This run uses the IHP SG13G2 PDK with a modified .lib file. The gates' delay, capacitance and power values were changed, so the results differ from those of the original IHP SG13G2. The other PDK files (.lef, .gds, wire RC) are unchanged.

### src/rtl/router_pkg.sv
// Shared definitions for the router input-side arbiter and its round-robin picker.
package router_pkg;

    typedef enum logic [1:0] {
        S_IDLE  = 2'b00,
        S_XFER  = 2'b01,
        S_DRAIN = 2'b10
    } arb_state_t;

    localparam int MAX_PORTS = 4;
    localparam int IDX_W     = 2;

endpackage

### src/rtl/router_rr_pick.sv
// Combinational round-robin picker: first requester after rr_ptr, modulo N_PORTS.
// Also intended for the output-side read arbiter.
module router_rr_pick
    import router_pkg::*;
#(
    parameter int N_PORTS = 3
) (
    input  logic [N_PORTS-1:0] req,
    input  logic [IDX_W-1:0]   rr_ptr,
    output logic [N_PORTS-1:0] onehot,
    output logic [IDX_W-1:0]   idx,
    output logic               any
);

    logic [IDX_W-1:0]   pos;
    logic [N_PORTS-1:0] mask;

    always_comb begin
        onehot = '0;
        idx    = '0;
        any    = 1'b0;
        pos    = '0;
        mask   = '0;
        for (int k = 1; k <= N_PORTS; k++) begin
            pos  = IDX_W'((int'(rr_ptr) + k) % N_PORTS);
            mask = N_PORTS'(1) << pos;
            if (!any && ((req & mask) != '0)) begin
                any    = 1'b1;
                onehot = mask;
                idx    = pos;
            end
        end
    end

endmodule

### src/rtl/router_in_arbiter.sv
// Round-robin arbiter sharing the router datapath between N_PORTS packet sources.
// Optional drain watchdog: ROUTER_ARB_WATCHDOG_EN.
//
// state   | meaning
// S_IDLE  | no grant; arbitrate when a request is pending and the router is not busy
// S_XFER  | grant held while the source streams header and payload
// S_DRAIN | parity byte point passed; grant held until the router drops busy
module router_in_arbiter
    import router_pkg::*;
#(
    parameter int N_PORTS       = 3,
    parameter int DW            = 8,
    parameter int DRAIN_TIMEOUT = 31
) (
    input  logic                  clock,
    input  logic                  reset,
    input  logic [N_PORTS-1:0]    req,
    input  logic [N_PORTS*DW-1:0] src_data,
    input  logic                  busy,
    input  logic                  stall,
    input  logic                  abort,
    output logic [N_PORTS-1:0]    grant,
    output logic [IDX_W-1:0]      grant_idx,
    output logic                  grant_valid,
    output logic                  pkt_valid_out,
    output logic [DW-1:0]         data_out,
    output logic                  timeout_err
);

    if (N_PORTS < 2 || N_PORTS > MAX_PORTS) begin : g_bad_ports
        $error("router_in_arbiter: N_PORTS out of range");
    end
    if (DRAIN_TIMEOUT < 1 || DRAIN_TIMEOUT > 31) begin : g_bad_timeout
        $error("router_in_arbiter: DRAIN_TIMEOUT must fit the 5-bit watchdog");
    end

    arb_state_t           state;
    logic [IDX_W-1:0]     rr_ptr;
    logic [N_PORTS-1:0]   pick_onehot;
    logic [IDX_W-1:0]     pick_idx;
    logic                 pick_any;
    logic                 req_granted;

    router_rr_pick #(.N_PORTS(N_PORTS)) u_pick (
        .req    (req),
        .rr_ptr (rr_ptr),
        .onehot (pick_onehot),
        .idx    (pick_idx),
        .any    (pick_any)
    );

    // grant is all-zero when nothing is held, so this is req[grant_idx] gated by grant_valid
    assign req_granted   = |(req & grant);
    assign pkt_valid_out = grant_valid & req_granted;

    always_comb begin
        data_out = '0;
        for (int i = 0; i < N_PORTS; i++) begin
            if (grant[i]) data_out = src_data[i*DW +: DW];
        end
    end

`ifdef ROUTER_ARB_WATCHDOG_EN
    logic [4:0] wd_cnt;
`endif

    always_ff @(posedge clock) begin
        if (reset) begin
            state       <= S_IDLE;
            grant       <= '0;
            grant_idx   <= '0;
            grant_valid <= 1'b0;
            rr_ptr      <= IDX_W'(N_PORTS - 1);
`ifdef ROUTER_ARB_WATCHDOG_EN
            wd_cnt      <= '0;
            timeout_err <= 1'b0;
`endif
        end else begin
`ifdef ROUTER_ARB_WATCHDOG_EN
            timeout_err <= 1'b0;
`endif
            if (abort) begin
                state       <= S_IDLE;
                grant       <= '0;
                grant_idx   <= '0;
                grant_valid <= 1'b0;
                if (grant_valid) rr_ptr <= grant_idx;
            end else begin
                case (state)
                    S_IDLE: begin
                        if (pick_any && !busy) begin
                            grant       <= pick_onehot;
                            grant_idx   <= pick_idx;
                            grant_valid <= 1'b1;
                            state       <= S_XFER;
                        end
                    end
                    S_XFER: begin
                        if (!req_granted && !stall) begin
                            state  <= S_DRAIN;
`ifdef ROUTER_ARB_WATCHDOG_EN
                            wd_cnt <= 5'(DRAIN_TIMEOUT - 1);
`endif
                        end
                    end
                    S_DRAIN: begin
                        if (!busy) begin
                            state       <= S_IDLE;
                            grant       <= '0;
                            grant_idx   <= '0;
                            grant_valid <= 1'b0;
                            rr_ptr      <= grant_idx;
`ifdef ROUTER_ARB_WATCHDOG_EN
                        end else if (wd_cnt == 5'd0) begin
                            // router never released busy: free the datapath anyway
                            state       <= S_IDLE;
                            grant       <= '0;
                            grant_idx   <= '0;
                            grant_valid <= 1'b0;
                            rr_ptr      <= grant_idx;
                            timeout_err <= 1'b1;
                        end else begin
                            wd_cnt <= wd_cnt - 5'd1;
`endif
                        end
                    end
                    default: begin
                        state       <= S_IDLE;
                        grant       <= '0;
                        grant_idx   <= '0;
                        grant_valid <= 1'b0;
                    end
                endcase
            end
        end
    end

`ifndef ROUTER_ARB_WATCHDOG_EN
    assign timeout_err = 1'b0;
`endif

endmodule

### config.mk
export PLATFORM = ihp-sg13g2
export DESIGN_NAME = router_in_arbiter
export DESIGN_NICKNAME = d
export VERILOG_FILES = /design/src/rtl/router_pkg.sv /design/src/rtl/router_rr_pick.sv /design/src/rtl/router_in_arbiter.sv
export SDC_FILE = /design/constraint.sdc
export NUM_CORES = 1
export LEC_CHECK = 0
export BUFFER_PORTS_ARGS = -buffer_cell sg13g2_buf_2
export CAP_MARGIN = 20
export CORE_MARGIN = 17
export CORE_UTILIZATION = 30
export CTS_BUF_LIST = sg13g2_buf_8
export CTS_CLUSTER_DIAMETER = 100
export DETAILED_ROUTE_END_ITERATION = 10
export LIB_FILES = /design/modified/sg13g2_stdcell_typ_1p20V_25C.lib
export SYNTH_ARGS = -nofsm -noshare
export SYNTH_HDL_FRONTEND = slang
export SYNTH_HIERARCHICAL = 1
export SYNTH_SLANG_ARGS = --single-unit
### constraint.sdc
create_clock -name clock -period 3.3 [get_ports clock]
set_input_delay 0.165 -clock clock [delete_from_list [all_inputs] [get_ports clock]]
set_output_delay 0.165 -clock clock [all_outputs]
set_load 0.05 [all_outputs]
### ihp-sg13g2_excerpts/config.mk
# From ihp-sg13g2/config.mk (excerpt)
# The design's config.mk overrides what is set with ?=.
export DONT_USE_CELLS += \
sg13g2_lgcp_1 \
sg13g2_sighold \
sg13g2_slgcp_1 \
sg13g2_dfrbp_2
export IO_PLACER_V ?= Metal2
export IO_PLACER_H ?= Metal3
export MIN_ROUTING_LAYER    ?= Metal2
export MAX_ROUTING_LAYER    ?= Metal5
### ihp-sg13g2_excerpts/tech.lef
# From ihp-sg13g2/lef/sg13g2_tech.lef (excerpt)
LAYER Metal2
  TYPE ROUTING ;
  DIRECTION VERTICAL ;
  PITCH 0.48 ;
  WIDTH 0.20 ;
END Metal2
LAYER Metal3
  TYPE ROUTING ;
  DIRECTION HORIZONTAL ;
  PITCH 0.42 ;
  WIDTH 0.20 ;
END Metal3
LAYER Metal4
  TYPE ROUTING ;
  DIRECTION VERTICAL ;
  PITCH 0.48 ;
  WIDTH 0.20 ;
END Metal4
LAYER Metal5
  TYPE ROUTING ;
  DIRECTION HORIZONTAL ;
  PITCH 0.42 ;
  WIDTH 0.20 ;
END Metal5
# From ihp-sg13g2/lef/sg13g2_stdcell.lef (excerpt)
SITE CoreSite
  CLASS CORE ;
  SIZE 0.48 BY 3.78 ;
END CoreSite
### ihp-sg13g2_excerpts/setRC.tcl
# From ihp-sg13g2/setRC.tcl (excerpt)
# kohm/um and pF/um, for estimates until the routed wires are extracted.
set_layer_rc -layer Metal2 -resistance 2.53519E-03 -capacitance 1.69121E-04
set_layer_rc -layer Metal3 -resistance 1.54329E-03 -capacitance 1.82832E-04
set_layer_rc -layer Metal4 -resistance 6.31424E-04 -capacitance 1.66454E-04
set_layer_rc -layer Metal5 -resistance 6.84051E-04 -capacitance 8.57431E-05
set_wire_rc -signal -resistance 2.07259E-03 -capacitance 1.73072E-04
set_wire_rc -clock -resistance 2.48603E-03 -capacitance 1.44812E-04
### ihp-sg13g2_excerpts/modified/cells.lib
/* modified .lib (not the original values) */
/* An excerpt, not the whole library; the values are the modified ones that the flow read. It holds,
   for a selection of cell families, the type with the most total area after synthesis (run 1). It
   also covers part of the worst setup path after layout (run 1). Delay tables are given for some
   arcs of that path, cut to the rows and columns near its slews and loads. Where several tables fit
   an arc's edges, the slowest sets its delay; tables that set no delay on this path are left out.
   The other tables are samples, cut to their first index points. Everything else is left out. */
/* /design/modified/sg13g2_stdcell_typ_1p20V_25C.lib (modified) */
library (sg13g2_stdcell_typ_1p20V_25C) {
  delay_model : table_lookup;
  capacitive_load_unit (1,pf);
  leakage_power_unit : "1pW";
  time_unit : "1ns";
  voltage_unit : "1V";
  nom_voltage : 1.2;
  power_lut_template (POWER_7x7ds1) {
    variable_1 : input_transition_time;
    variable_2 : total_output_net_capacitance;
  }
  lu_table_template (TIMING_DELAY_7x7ds1) {
    variable_1 : input_net_transition;
    variable_2 : total_output_net_capacitance;
  }
  power_lut_template (passive_POWER_7x1ds1) {
    variable_1 : input_transition_time;
  }
  cell (sg13g2_a22oi_1) {
    area : 10.8486;
    cell_leakage_power : 218.018;
    pin (Y) {
      direction : "output";
      function : "!((A1*A2)+(B1*B2))";
      timing () {
        related_pin : "B1";
        timing_sense : negative_unate;
        timing_type : combinational;
        when : "(A1 * !A2)";
        cell_fall (TIMING_DELAY_7x7ds1) {
          index_1 ("0.174, 0.3294");
          index_2 ("0.001, 0.0234");
          values ( \
            "0.0952845, 0.2376", \
            "0.120305, 0.298664" \
          );
        }
      }
    }
    pin (A1) {
      direction : "input";
      capacitance : 0.00288636;
    }
    pin (A2) {
      direction : "input";
      capacitance : 0.00287899;
    }
    pin (B1) {
      direction : "input";
      capacitance : 0.00282522;
    }
    pin (B2) {
      direction : "input";
      capacitance : 0.00280431;
    }
  }
  cell (sg13g2_and3_1) {
    area : 12.7008;
    cell_leakage_power : 142.262;
    pin (X) {
      direction : "output";
      function : "(A*B*C)";
      timing () {
        related_pin : "A";
        timing_sense : positive_unate;
        timing_type : combinational;
        cell_rise (TIMING_DELAY_7x7ds1) {
          index_1 ("0.0186, 0.0966");
          index_2 ("0.001, 0.0234, 0.039");
          values ( \
            "0.0970924, 0.178749, 0.226229", \
            "0.131436, 0.213643, 0.261435" \
          );
        }
      }
    }
    pin (A) {
      direction : "input";
      capacitance : 0.00266251;
    }
    pin (B) {
      direction : "input";
      capacitance : 0.00264013;
    }
    pin (C) {
      direction : "input";
      capacitance : 0.0026486;
    }
  }
  cell (sg13g2_buf_1) {
    area : 7.2576;
    cell_leakage_power : 209.602;
    pin (X) {
      direction : "output";
      function : "A";
    }
    pin (A) {
      direction : "input";
      capacitance : 0.00203705;
    }
  }
  cell (sg13g2_buf_2) {
    area : 9.072;
    pin (X) {
      direction : "output";
      function : "A";
      timing () {
        related_pin : "A";
        timing_sense : positive_unate;
        timing_type : combinational;
        cell_rise (TIMING_DELAY_7x7ds1) {
          index_1 ("0.0966, 0.174, 0.3294");
          index_2 ("0.001, 0.0468, 0.078, 0.1296");
          values ( \
            "0.104729, 0.18449, 0.233453, 0.313982", \
            "0.131861, 0.21328, 0.262319, 0.342947", \
            "0.171127, 0.257283, 0.305523, 0.385682" \
          );
        }
      }
    }
    pin (A) {
      direction : "input";
      capacitance : 0.00235733;
    }
  }
  cell (sg13g2_dfrbpq_1) {
    area : 48.9888;
    cell_leakage_power : 980.191;
    pin (Q) {
      direction : "output";
      function : "IQ";
      timing () {
        related_pin : "CLK";
        timing_sense : non_unate;
        timing_type : rising_edge;
        cell_rise (TIMING_DELAY_7x7ds1) {
          index_1 ("0.0186, 0.0966, 0.174");
          index_2 ("0.001, 0.0234");
          values ( \
            "0.215711, 0.305747", \
            "0.267559, 0.358389", \
            "0.302982, 0.393645" \
          );
        }
      }
    }
    pin (CLK) {
      direction : "input";
      capacitance : 0.00310204;
      internal_power () {
        rise_power (passive_POWER_7x1ds1) {
          index_1 ("0.0186, 0.0966, 0.174");
          values ( \
            "0.00938978, 0.00906142, 0.00908386" \
          );
        }
      }
    }
    pin (D) {
      direction : "input";
      capacitance : 0.00158997;
    }
    pin (RESET_B) {
      direction : "input";
      capacitance : 0.00569706;
    }
    ff (IQ,IQN) {
      clear : "RESET_B'";
      clocked_on : "CLK";
      next_state : "D";
    }
  }
  cell (sg13g2_inv_1) {
    area : 5.4432;
    cell_leakage_power : 77.4939;
    pin (Y) {
      direction : "output";
      function : "!(A)";
      timing () {
        related_pin : "A";
        timing_sense : negative_unate;
        timing_type : combinational;
        cell_fall (TIMING_DELAY_7x7ds1) {
          index_1 ("0.0186, 0.0966");
          index_2 ("0.001, 0.0234");
          values ( \
            "0.0262466, 0.0952356", \
            "0.0523831, 0.155562" \
          );
        }
      }
    }
    pin (A) {
      direction : "input";
      capacitance : 0.00378503;
    }
  }
  cell (sg13g2_mux2_1) {
    area : 18.144;
    cell_leakage_power : 436.02;
    pin (X) {
      direction : "output";
      function : "(!S*A0)+(S*A1)";
      timing () {
        related_pin : "A0";
        timing_sense : positive_unate;
        timing_type : combinational;
        cell_rise (TIMING_DELAY_7x7ds1) {
          index_1 ("0.0186, 0.0966, 0.174");
          index_2 ("0.001, 0.0234, 0.039");
          values ( \
            "0.0583219, 0.110455, 0.143224", \
            "0.0845385, 0.136917, 0.169757", \
            "0.102379, 0.155416, 0.188362" \
          );
        }
      }
    }
    pin (A0) {
      direction : "input";
      capacitance : 0.00325324;
    }
    pin (A1) {
      direction : "input";
      capacitance : 0.00337499;
    }
    pin (S) {
      direction : "input";
      capacitance : 0.00590886;
    }
  }
  cell (sg13g2_nand2_1) {
    area : 7.2576;
    cell_leakage_power : 72.3086;
    pin (Y) {
      direction : "output";
      function : "!(A*B)";
      timing () {
        related_pin : "A";
        timing_sense : negative_unate;
        timing_type : combinational;
        cell_rise (TIMING_DELAY_7x7ds1) {
          index_1 ("0.0186, 0.0966, 0.174");
          index_2 ("0.001, 0.0234");
          values ( \
            "0.0297606, 0.113787", \
            "0.0572543, 0.169662", \
            "0.0709749, 0.213933" \
          );
        }
      }
      internal_power () {
        related_pin : "B";
        rise_power (POWER_7x7ds1) {
          index_1 ("0.0186, 0.0966");
          index_2 ("0.001, 0.0234, 0.039");
          values ( \
            "0.00180306, 0.00193944, 0.00191662", \
            "0.00166205, 0.00181361, 0.00181841" \
          );
        }
      }
    }
    pin (A) {
      direction : "input";
      capacitance : 0.00314566;
    }
    pin (B) {
      direction : "input";
      capacitance : 0.00324615;
    }
  }
  cell (sg13g2_nor2_1) {
    area : 7.2576;
    cell_leakage_power : 114.434;
    pin (Y) {
      direction : "output";
      function : "!(A+B)";
      timing () {
        related_pin : "A";
        timing_sense : negative_unate;
        timing_type : combinational;
        cell_rise (TIMING_DELAY_7x7ds1) {
          index_1 ("0.0186, 0.0966");
          index_2 ("0.001, 0.0234, 0.039");
          values ( \
            "0.0373336, 0.153896, 0.233799", \
            "0.0583934, 0.181596, 0.261768" \
          );
        }
      }
    }
    pin (A) {
      direction : "input";
      capacitance : 0.00364882;
    }
    pin (B) {
      direction : "input";
      capacitance : 0.00350287;
    }
  }
  cell (sg13g2_o21ai_1) {
    area : 9.072;
    cell_leakage_power : 127.906;
    pin (Y) {
      direction : "output";
      function : "!((A1+A2)*B1)";
      timing () {
        related_pin : "A2";
        timing_sense : negative_unate;
        timing_type : combinational;
        cell_rise (TIMING_DELAY_7x7ds1) {
          index_1 ("0.0186, 0.0966, 0.174");
          index_2 ("0.001, 0.0234, 0.039");
          values ( \
            "0.0719351, 0.266128, 0.398195", \
            "0.108114, 0.30995, 0.442451", \
            "0.133507, 0.352758, 0.485797" \
          );
        }
      }
      internal_power () {
        related_pin : "B1";
        rise_power (POWER_7x7ds1) {
          index_1 ("0.0186, 0.0966");
          index_2 ("0.001, 0.0234, 0.039");
          values ( \
            "0.00207137, 0.00269951, 0.00269018", \
            "0.00188378, 0.00241082, 0.00245849" \
          );
        }
      }
    }
    pin (A1) {
      direction : "input";
      capacitance : 0.00465274;
    }
    pin (A2) {
      direction : "input";
      capacitance : 0.00461003;
    }
    pin (B1) {
      direction : "input";
      capacitance : 0.00442929;
    }
  }
  cell (sg13g2_or2_1) {
    area : 9.072;
    cell_leakage_power : 181.534;
    pin (X) {
      direction : "output";
      function : "(A+B)";
      timing () {
        related_pin : "A";
        timing_sense : positive_unate;
        timing_type : combinational;
        cell_rise (TIMING_DELAY_7x7ds1) {
          index_1 ("0.0186, 0.0966");
          index_2 ("0.001, 0.0234");
          values ( \
            "0.0450934, 0.0978728", \
            "0.0748243, 0.128022" \
          );
        }
      }
    }
    pin (A) {
      direction : "input";
      capacitance : 0.00330813;
    }
    pin (B) {
      direction : "input";
      capacitance : 0.00307814;
    }
  }
  cell (sg13g2_tiehi) {
    area : 7.2576;
    cell_leakage_power : 88.8411;
    pin (L_HI) {
      direction : "output";
      function : "1";
    }
  }
}
(results with the modified .lib)
# Word-level counts from Yosys, hierarchy flattened
# Cells that the tools add are included.
# Widths: inputs -> output; s select.
# op_classes
n_addsub	3
n_div	3
n_eq_ne	7
shift	3
mux	28
bitwise	6
reduce_logical	19
# op_table
operator	count
$mod 32x3->32 const B	3
$mux 8	3
$mux 2	11
$mux 3	5
$and 3x3->3	4
$pmux 2 s3	2
$pmux 3 s3	1
$reduce_and 3->1	3
$reduce_bool 3->1	3
$shl 1x2->3 const A	3
$add 2x2->3 const B	2
$ne 2x2->1 const B	3
$logic_not 1->1	5
$mux 1	5
$logic_and 1x1->1	4
$ne 2x1->1 const B	2
$add 2x1->3 const B	1
$pmux 1 s3	1
$reduce_or 3->1	1
$eq 2x1->1 const B	1
$eq 2x2->1 const B	1
$logic_not 2->1	1
$reduce_bool 2->1	1
$reduce_or 2->1	1
other kinds (2)	2
# totals
register_bits	10
input_bits	32
output_inout_bits	16
word_cells	74

# Depth between registers and ports, before layout
# Gate-level depths: netlist (run 1).
# depth
depth_word	15
ltp_mapped	6
mapped_depth_nobuf	6

# Modules after synthesis
# Netlist (run 1), hierarchy kept.
# modules_own_cells
module	n_inst	cells_each	area_per_inst_um2	seq_area_each_um2
router_in_arbiter	1	86	1144.5	489.9
router_rr_pick	1	15	127.0	0.0

# Worst setup path before layout (run 1)
# Ideal clock, no wire load.
# synth_timing
path_type	register to output
from	register grant[0]
to	output data_out[0]
arrival_ns	1.399
required_ns	3.135
path_slack_ns	1.736
stages_incl_launch_ff	5
path_buffers	0
path_cell_list	dfrbpq_1 inv_1 nor2_1 a22oi_1 o21ai_1
# synth_via
elab_chain_cells	3
# synth_lines
element	line_no	source
from (decl)	router_in_arbiter.sv:22	output logic [N_PORTS-1:0] grant,
from (signal assigned)	router_in_arbiter.sv:92	grant <= pick_onehot;
$mux 8 (3 in a row)	router_in_arbiter.sv:59	if (grant[i]) data_out = src_data[i*DW +: DW];
to (decl)	router_in_arbiter.sv:26	output logic [DW-1:0] data_out,
# No other way between the ends.

# Final worst setup path (run 1)
# layout_timing
from	register grant[0]
to	output data_out[5]
# Same word-level chain as after synthesis.

# Use of the excerpt's cells after synthesis (run 1)
# synth_cell_usage
cell	count	total_area_um2
dfrbpq_1	10	489.9
o21ai_1	19	172.4
nand2_1	16	116.1
a22oi_1	10	108.5
inv_1	10	54.4
buf_1	5	36.3
nor2_1	5	36.3
buf_2	2	18.1
mux2_1	1	18.1
and3_1	1	12.7
or2_1	1	9.1
tiehi	1	7.3
types not in the excerpt (10)	20	192.3
total	101	1271.5

# Cell delays on the worst setup path of the routed design (run 1)
# With extracted wires. A load is pins plus wire; the timer also models wire resistance, so a delay can differ from the table's value at that load.
# layout_path_start
path_type	register to output
launch_clock_arrival_ns	0.1402
# layout_path_arcs
cell	pins	edge_in_out	wire_delay_in_ns	in_slew_ns	output_load_pF	cell_delay_ns	out_arrival_ns
dfrbpq_1	CLK->Q	rise->rise	0.0000	0.0298	0.0132	0.2721	0.4123
inv_1	A->Y	rise->fall	0.0001	0.0858	0.0127	0.1000	0.5124
nor2_1	A->Y	fall->rise	0.0001	0.0755	0.0343	0.2298	0.7423
a22oi_1	B1->Y	rise->fall	0.0003	0.2642	0.0056	0.1431	0.8857
o21ai_1	A2->Y	fall->rise	0.0000	0.1045	0.0040	0.1382	1.0240
buf_2	A->X	rise->rise	0.0000	0.1062	0.0534	0.1980	1.2220
# layout_path_end
arrival_ns	1.2227
required_ns	3.1350
path_slack_ns	1.9123

(results with the modified .lib)
==> results.tsv, run 1 <==
stage	metric	value	unit
logic_synthesis	synthDominantCellAreaShare	38.5	%
global_route	grt.overflow.total	0	
logic_synthesis	synth_comb_area_leader	compound AO/OA/AOI/OAI gates	
placement	gp_congestion	0.475	
route	wl_metal2	1550	um
logic_synthesis	ys_ff_latch	10	
worst_setup_path	setup.worst_path.start_class	flip-flop	
global_route	antenna_found_initial	0	
clocking	h-tree-depth	1	
placement	io_buffers	46	
logic_synthesis	synth-compound-area-share	29.4	%
final_layout	diodes	0	
power	p_leak	223	nW
sta	period_minus_slack	1390	ps
floorplanning	dieWidth	99.1	um
route	via_count	811	
clocking	clkLatencyLatePin	140	ps
worst_setup_path	cpPeakStageDelay	270	ps
logic_synthesis	netlist_area	1270	um2
route	final_antenna_net_count	0	
logic_synthesis	post-synth-top-area-cell	dfrbpq_1	
logic_synthesis	synthTopCellsByCount	o21ai_1 (19), nand2_1 (16), a22oi_1 (10), dfrbpq_1 (10), inv_1 (10)	
sta	rsz0062_at_grt	false	
clocking	clockBufferDepth	2	
route	wl_per_cell	21.2	um
floorplanning	taps	0	
route	wl_metal3	1680	um
logic_synthesis	post_synth_xor_area_fraction	0	%
sta	drv_slew	0	
floorplanning	rows	16	
clocking	ctsResizeCount	0	
logic_synthesis	synth.area.top_cells	dfrbpq_1 (39%), o21ai_1 (14%), nand2_1 (9.1%)	
final_layout	drive_gt1_share	32.9	%
global_route	grt_max_degree	9	
clocking	cts_tree	built	
logic_synthesis	syn_area_per_cell	12.6	um2
logic_synthesis	yosysUniqueCellTypes	22	
global_route	grt.total_usage	4.83	%
final_layout	final_cells	155	
worst_setup_path	crit_required	3130	ps
clocking	ctsHoldBuffers	0	
floorplanning	die_y	99.1	um
worst_setup_path	cp-end-kind	primary output	
clocking	cts_setup_buffers	0	
power	ir_drop	889	uV
sta	skew	2.13	ps
clocking	numCtsBuffers	3	
clocking	cts.sinks	10	
worst_setup_path	worst_ep_arrival_time	1220	ps
route	dr.first_iter.drc_count	62	
floorplanning	fp.coreArea	3920	um2
worst_setup_path	crit_fanout	8	
worst_setup_path	crit_chain	inv_1 -> nor2_1 -> a22oi_1 -> o21ai_1 -> buf_2	
logic_synthesis	synth_top_flop_cell	dfrbpq_1	
sta	max_freq	721	MHz
flow_run	maxCapViolations	0	
logic_synthesis	seq_area_frac_synth	38.5	%
final_layout	utilization	45.7	%
route	wirelength	3290	um
global_route	grt_first_pass_wirelength	5230	um
placement	dp_hpwl	2860	um
floorplanning	ios	48	
worst_setup_path	critical_path_class	reg -> out	
floorplanning	initial_core_util	32.5	%
worst_setup_path	cpLargestDelayFamily	buffers and inverters	
logic_synthesis	synth_simple_gate_area_share	20.1	%
route	dr_wl_metal4	63	um
worst_setup_path	crit_slowest_cell	dfrbpq_1	
logic_synthesis	synthMuxAreaShare	1.43	%
sta	relSlewSlack	77.8	%
sta	drv_fanout	0	
route	via_per_inst	5.23	
floorplanning	die-area	9820	um2
final_layout	syn_to_final_growth	40.9	%
power	power.density	162	nW/um2
worst_setup_path	worstPathBufferInverterCount	2	
final_layout	finalNetCount	189	
placement	placed_cells	152	
sta	finalHoldViolations	0	
route	firstDrtPassIters	4	
sta	tightest_slew	556	ps
logic_synthesis	synth_warnings	4	
sta	setup_tns	0	ps
logic_synthesis	synth.most_common_cell	o21ai_1	
final_layout	n_fill_cell	244	
outcome	status	finished, final reports clean	
clocking	ctsRootBufferMaster	buf_8	
route	drc	0	
logic_synthesis	syn-instance-count	101	
global_route	first_global_vias	821	
sta	setup_violations	0	
sta	period_share	42.1	%
clocking	clk_pin_slew_worst_paths	30	ps
min_path	holdCritPathClass	in -> reg	
[placed cells by master (no fill, tap or decap), types with 3 or more instances in the layout]
cell type and n:
buf_2 46, nand2b_1 3, o21ai_1 19, nor2b_1 3, nor2_1 5, inv_1 10, buf_1 3, buf_8 3
a22oi_1 10, tiehi 10, nand2_1 16, dfrbpq_1 10, a21oi_1 7
[worst reg2reg max path, delay by kind of cell, from the launching register on]
family | cells | stage delay, ps
flops | 1 | 310
compound gates | 3 | 690
buf+inv | 1 | 60
[metrics by stage]
stage / total power, mW / instance area (um2) / worst slack, ps / hold slack (ps)
after floorplan: 0.170 / 1340 / 1740 / 236
after global placement: 0.190 / 1720 / 1930 / 343
after detailed placement: 0.190 / 1720 / 1850 / 357
after CTS: 0.291 / 1790 / 1900 / 210
after global routing: 0.301 / 1790 / 1730 / 215
final: 0.291 / 1790 / 1910 / 208
[final timing paths]
path	start	to	slack (ps)	cells past startpoint
hold / removal	reset	rr_ptr[0]	210	2
setup reg to reg	state[0]	grant[1]	2040	4
setup / recovery	grant[0]	data_out[5]	1910	5
hold reg to reg	grant_idx[0]	grant_idx[0]	460	2
[registers in the layout, summed over array words and instances, names as in the netlist]
signal	cells
grant	3
grant_valid	1
state	2
grant_idx	2
rr_ptr	2
[cells by family (layout without fill, tap and decap cells)]
group | after synthesis | in the layout
AOI/OAI and AO/OA | 38 | 38
and+or+nand+nor | 32 | 32
buffers and inverters | 18 | 63
DFF | 10 | 10
other | 2 | 11
muxes | 1 | 1
[area by class of cell]
cell class	instances	area [um2]	share of cell area, %
clock buffers	3	70.8	3.95
inverters	11	65.3	3.64
multi-input cells	71	648	36.1
flip-flops and latches	10	490	27.3
tie cells	11	79.8	4.45
repair buffers	49	439	24.5
[report_power, final]
group	total, mW	internal (mW)	switching (mW)
combinational	0.0451	0.0184	0.0266
clock	0.101	0.0702	0.0311
sequential	0.144	0.142	0.00242
total	0.291	0.230	0.0601
[metal layers]
layer,up-vias,track usage [%],share of wire (%)
Metal5,-,0,0
Metal4,0,0.151,1.9
Metal3,10,7.72,51
Metal2,354,12.0,47
Metal1,447,-,-
No activity file was read; power rests on OpenSTA's default activity.
==> run 2, diff against run 1 <==
==> constraint.sdc (replaced) <==
create_clock -name clock -period 1.2 [get_ports clock]
set_input_delay 0.06 -clock clock [delete_from_list [all_inputs] [get_ports clock]]
set_output_delay 0.06 -clock clock [all_outputs]
set_load 0.05 [all_outputs]
(results with the modified .lib)
==> run 2 against run 1 <==
  * Clock-buffer cell count did not move
  * Via count rose by 7.8%
  * Clock skew rose by 1.3 ps
  * Die area did not move
  * Critical path depth did not move
  * Sequential share of layout area fell by 0.89 points
  * Largest cell class unchanged
==> results.tsv, run 2 (synthesis gave the netlist of run 1 again) <==
stage	metric	value	unit	change
outcome	status	finished, final reports clean		
final_layout	largest_reg_flops	3		unchanged
min_path	whs_endpoint	rr_ptr[0]		
clocking	h-tree-depth	1		unchanged
final_layout	n_fill_cell	244		unchanged
worst_setup_path	worst_ep_arrival_time	1080	ps	-140 ps
floorplanning	dieWidth	99.1	um	unchanged
floorplanning	rows	16		unchanged
worst_setup_path	cpPeakStageDelay	280	ps	about the same
worst_setup_path	rr_worst_depth	5		+1
flow_run	maxCapViolations	0		unchanged
global_route	grt.total_usage	4.66	%	-0.17 points
worst_setup_path	crit_chain	nand2b_1 -> nand2b_1 -> a221oi_1 -> nand2_1 -> o21ai_1		
final_layout	layout_commonest_cell	buf_2		
route	wl_per_cell	21.0	um	-1.0%
clocking	numCtsBuffers	3		unchanged
worst_setup_path	cp-end-kind	flip-flop		
min_path	min-delay-start	reset		
floorplanning	initial_core_util	32.5	%	unchanged
power	power.density	430	nW/um2	+170%
global_route	grt_max_degree	9		unchanged
sta	rsz0062_at_grt	true		
sta	setup_violations	0		unchanged
global_route	grt_first_pass_wirelength	5070	um	-3.2%
final_layout	syn_to_final_growth	48.4	%	
worst_setup_path	regToRegStartpoint	rr_ptr[0]		
power	ir_drop	8120	uV	+810%
final_layout	top_register	grant		
route	via_per_inst	5.30		+1.2%
sta	drv_slew	0		unchanged
sta	skew	3.40	ps	+1.27 ps
clocking	ctsHoldBuffers	0		unchanged
sta	worst_slack	62.4	ps	-1850 ps
route	dr.first_iter.drc_count	62		unchanged
sta	timing.hold.ws	102	ps	-107 ps
final_layout	final_cell_mix	buf_2 (47), o21ai_1 (19), nand2_1 (16)		
final_layout	drive_gt1_share	36.4	%	+3.5 points
clocking	cts.sinks	10		unchanged
sta	drv_fanout	0		unchanged
clocking	clk_pin_slew_worst_paths	30	ps	about the same
sta	relSlewSlack	91.5	%	+14 points
clocking	clockBufferDepth	2		unchanged
floorplanning	taps	0		unchanged
sta	max_freq	879	MHz	
sta	finalHoldViolations	0		unchanged
sta	period_minus_slack	1140	ps	
clocking	clkLatencyLatePin	140	ps	about the same
floorplanning	die-area	9820	um2	unchanged
placement	dp_worst_setup_slack	49.3	ps	-1800 ps
final_layout	seqCellArea	499	um2	+1.9%
min_path	hold_depth	2		unchanged
floorplanning	die_y	99.1	um	unchanged
worst_setup_path	cpLargestDelayFamily	simple AND/OR/NAND/NOR gates		
route	firstDrtPassIters	4		unchanged
global_route	first_global_vias	841		+2.4%
placement	io_buffers	46		unchanged
worst_setup_path	critical_path_class	reg -> reg		
route	wirelength	3470	um	+5.3%
min_path	holdCritPathClass	in -> reg		
clocking	ctsRootBufferMaster	buf_8		
worst_setup_path	r2r_setup_slack	60	ps	-1980 ps
sta	tightest_slew	213	ps	-343 ps
route	via_count	874		+7.8%
placement	gp_congestion	0.479		+1.0%
global_route	antenna_found_initial	0		unchanged
clocking	cts_tree	built		
worst_setup_path	setup.worst_path.start_class	flip-flop		
final_layout	diodes	0		unchanged
route	final_antenna_net_count	0		unchanged
worst_setup_path	crit_slowest_cell	dfrbpq_2		
final_layout	finalNetCount	198		+4.8%
floorplanning	ios	48		unchanged
worst_setup_path	crit_required	1140	ps	-1990 ps
worst_setup_path	r2r-end	grant_idx[0]		
worst_setup_path	worstPathBufferInverterCount	0		-2
worst_setup_path	crit_path_frequent_cell	nand2b_1		
power	p_leak	214	nW	-3.8%
floorplanning	fp.coreArea	3920	um2	unchanged
route	drc	0		unchanged
global_route	grt.overflow.total	0		unchanged
worst_setup_path	crit_fanout	5		-3
final_layout	multi_input_area	651	um2	+0.56%
sta	period_share	94.8	%	
placement	dp_hpwl	2970	um	+3.8%
## run 2: area by class of cell
class,count,share of cell area (%)
clock buffers,3,3.75
flip-flops and latches,10,26.4
tie cells,11,4.23
multi-input cells,71,34.5
clock inverters,1,0.288
inverters,11,3.56
repair buffers,58,27.2
## run 2: timing repair
action | CTS | global route
setup endpoints to repair | 0 | 9
setup buffers | 0 | 4
gates resized for setup | 0 | 5
## run 2: how the worst max path moves through the flow
stage | to | slack (ps) | startpoint | cells past startpoint
5_1_grt | grant_idx[0] | -50 | rr_ptr[0] | 5
2_1_floorplan | data_out[0] | -50 | grant[1] | 4
6_report | grant_idx[0] | 60 | rr_ptr[0] | 5
3_5_place_dp | grant_idx[0] | 50 | rr_ptr[0] | 5
3_3_place_gp | grant_idx[0] | 70 | rr_ptr[0] | 5
4_1_cts | grant_idx[0] | 20 | rr_ptr[0] | 5
## run 2: worst register-to-register path: cells and delay by family, from the launching register on
family / cells / stage delay (ps)
DFF: 1 / 280
AOI/OAI and AO/OA: 2 / 310
and+or+nand+nor: 3 / 360
## run 2: metal layers
layer	GRT usage, %	part of all wire [%]	vias to the layer above	wire length, um
Metal5	0	0	-	0
Metal2	10.6	43	392	1510
Metal1	-	-	465	-
Metal3	8.25	54	17	1890
Metal4	0	2.2	0	76
## run 2: metrics by stage
stage / util [%] / instance area, um2 / power, mW / setup TNS, ps / instances
after floorplan: - / 1360 / 0.470 / -358 / 110
after global placement: 45.1 / 1770 / 0.525 / 0 / 157
after detailed placement: 45.1 / 1770 / 0.528 / 0 / 157
after CTS: 47.1 / 1850 / 0.816 / 0 / 161
after global routing: 48.1 / 1890 / 0.843 / -81.6 / 165
final: 48.1 / 1890 / 0.812 / 0 / 165
## run 2: power by group
| group | internal, mW | total, mW | switching (mW) |
|---|---|---|---|
| clock network | 0.196 | 0.283 | 0.0874 |
| registers | 0.391 | 0.397 | 0.00633 |
| logic | 0.0547 | 0.131 | 0.0766 |
| total | 0.641 | 0.812 | 0.170 |
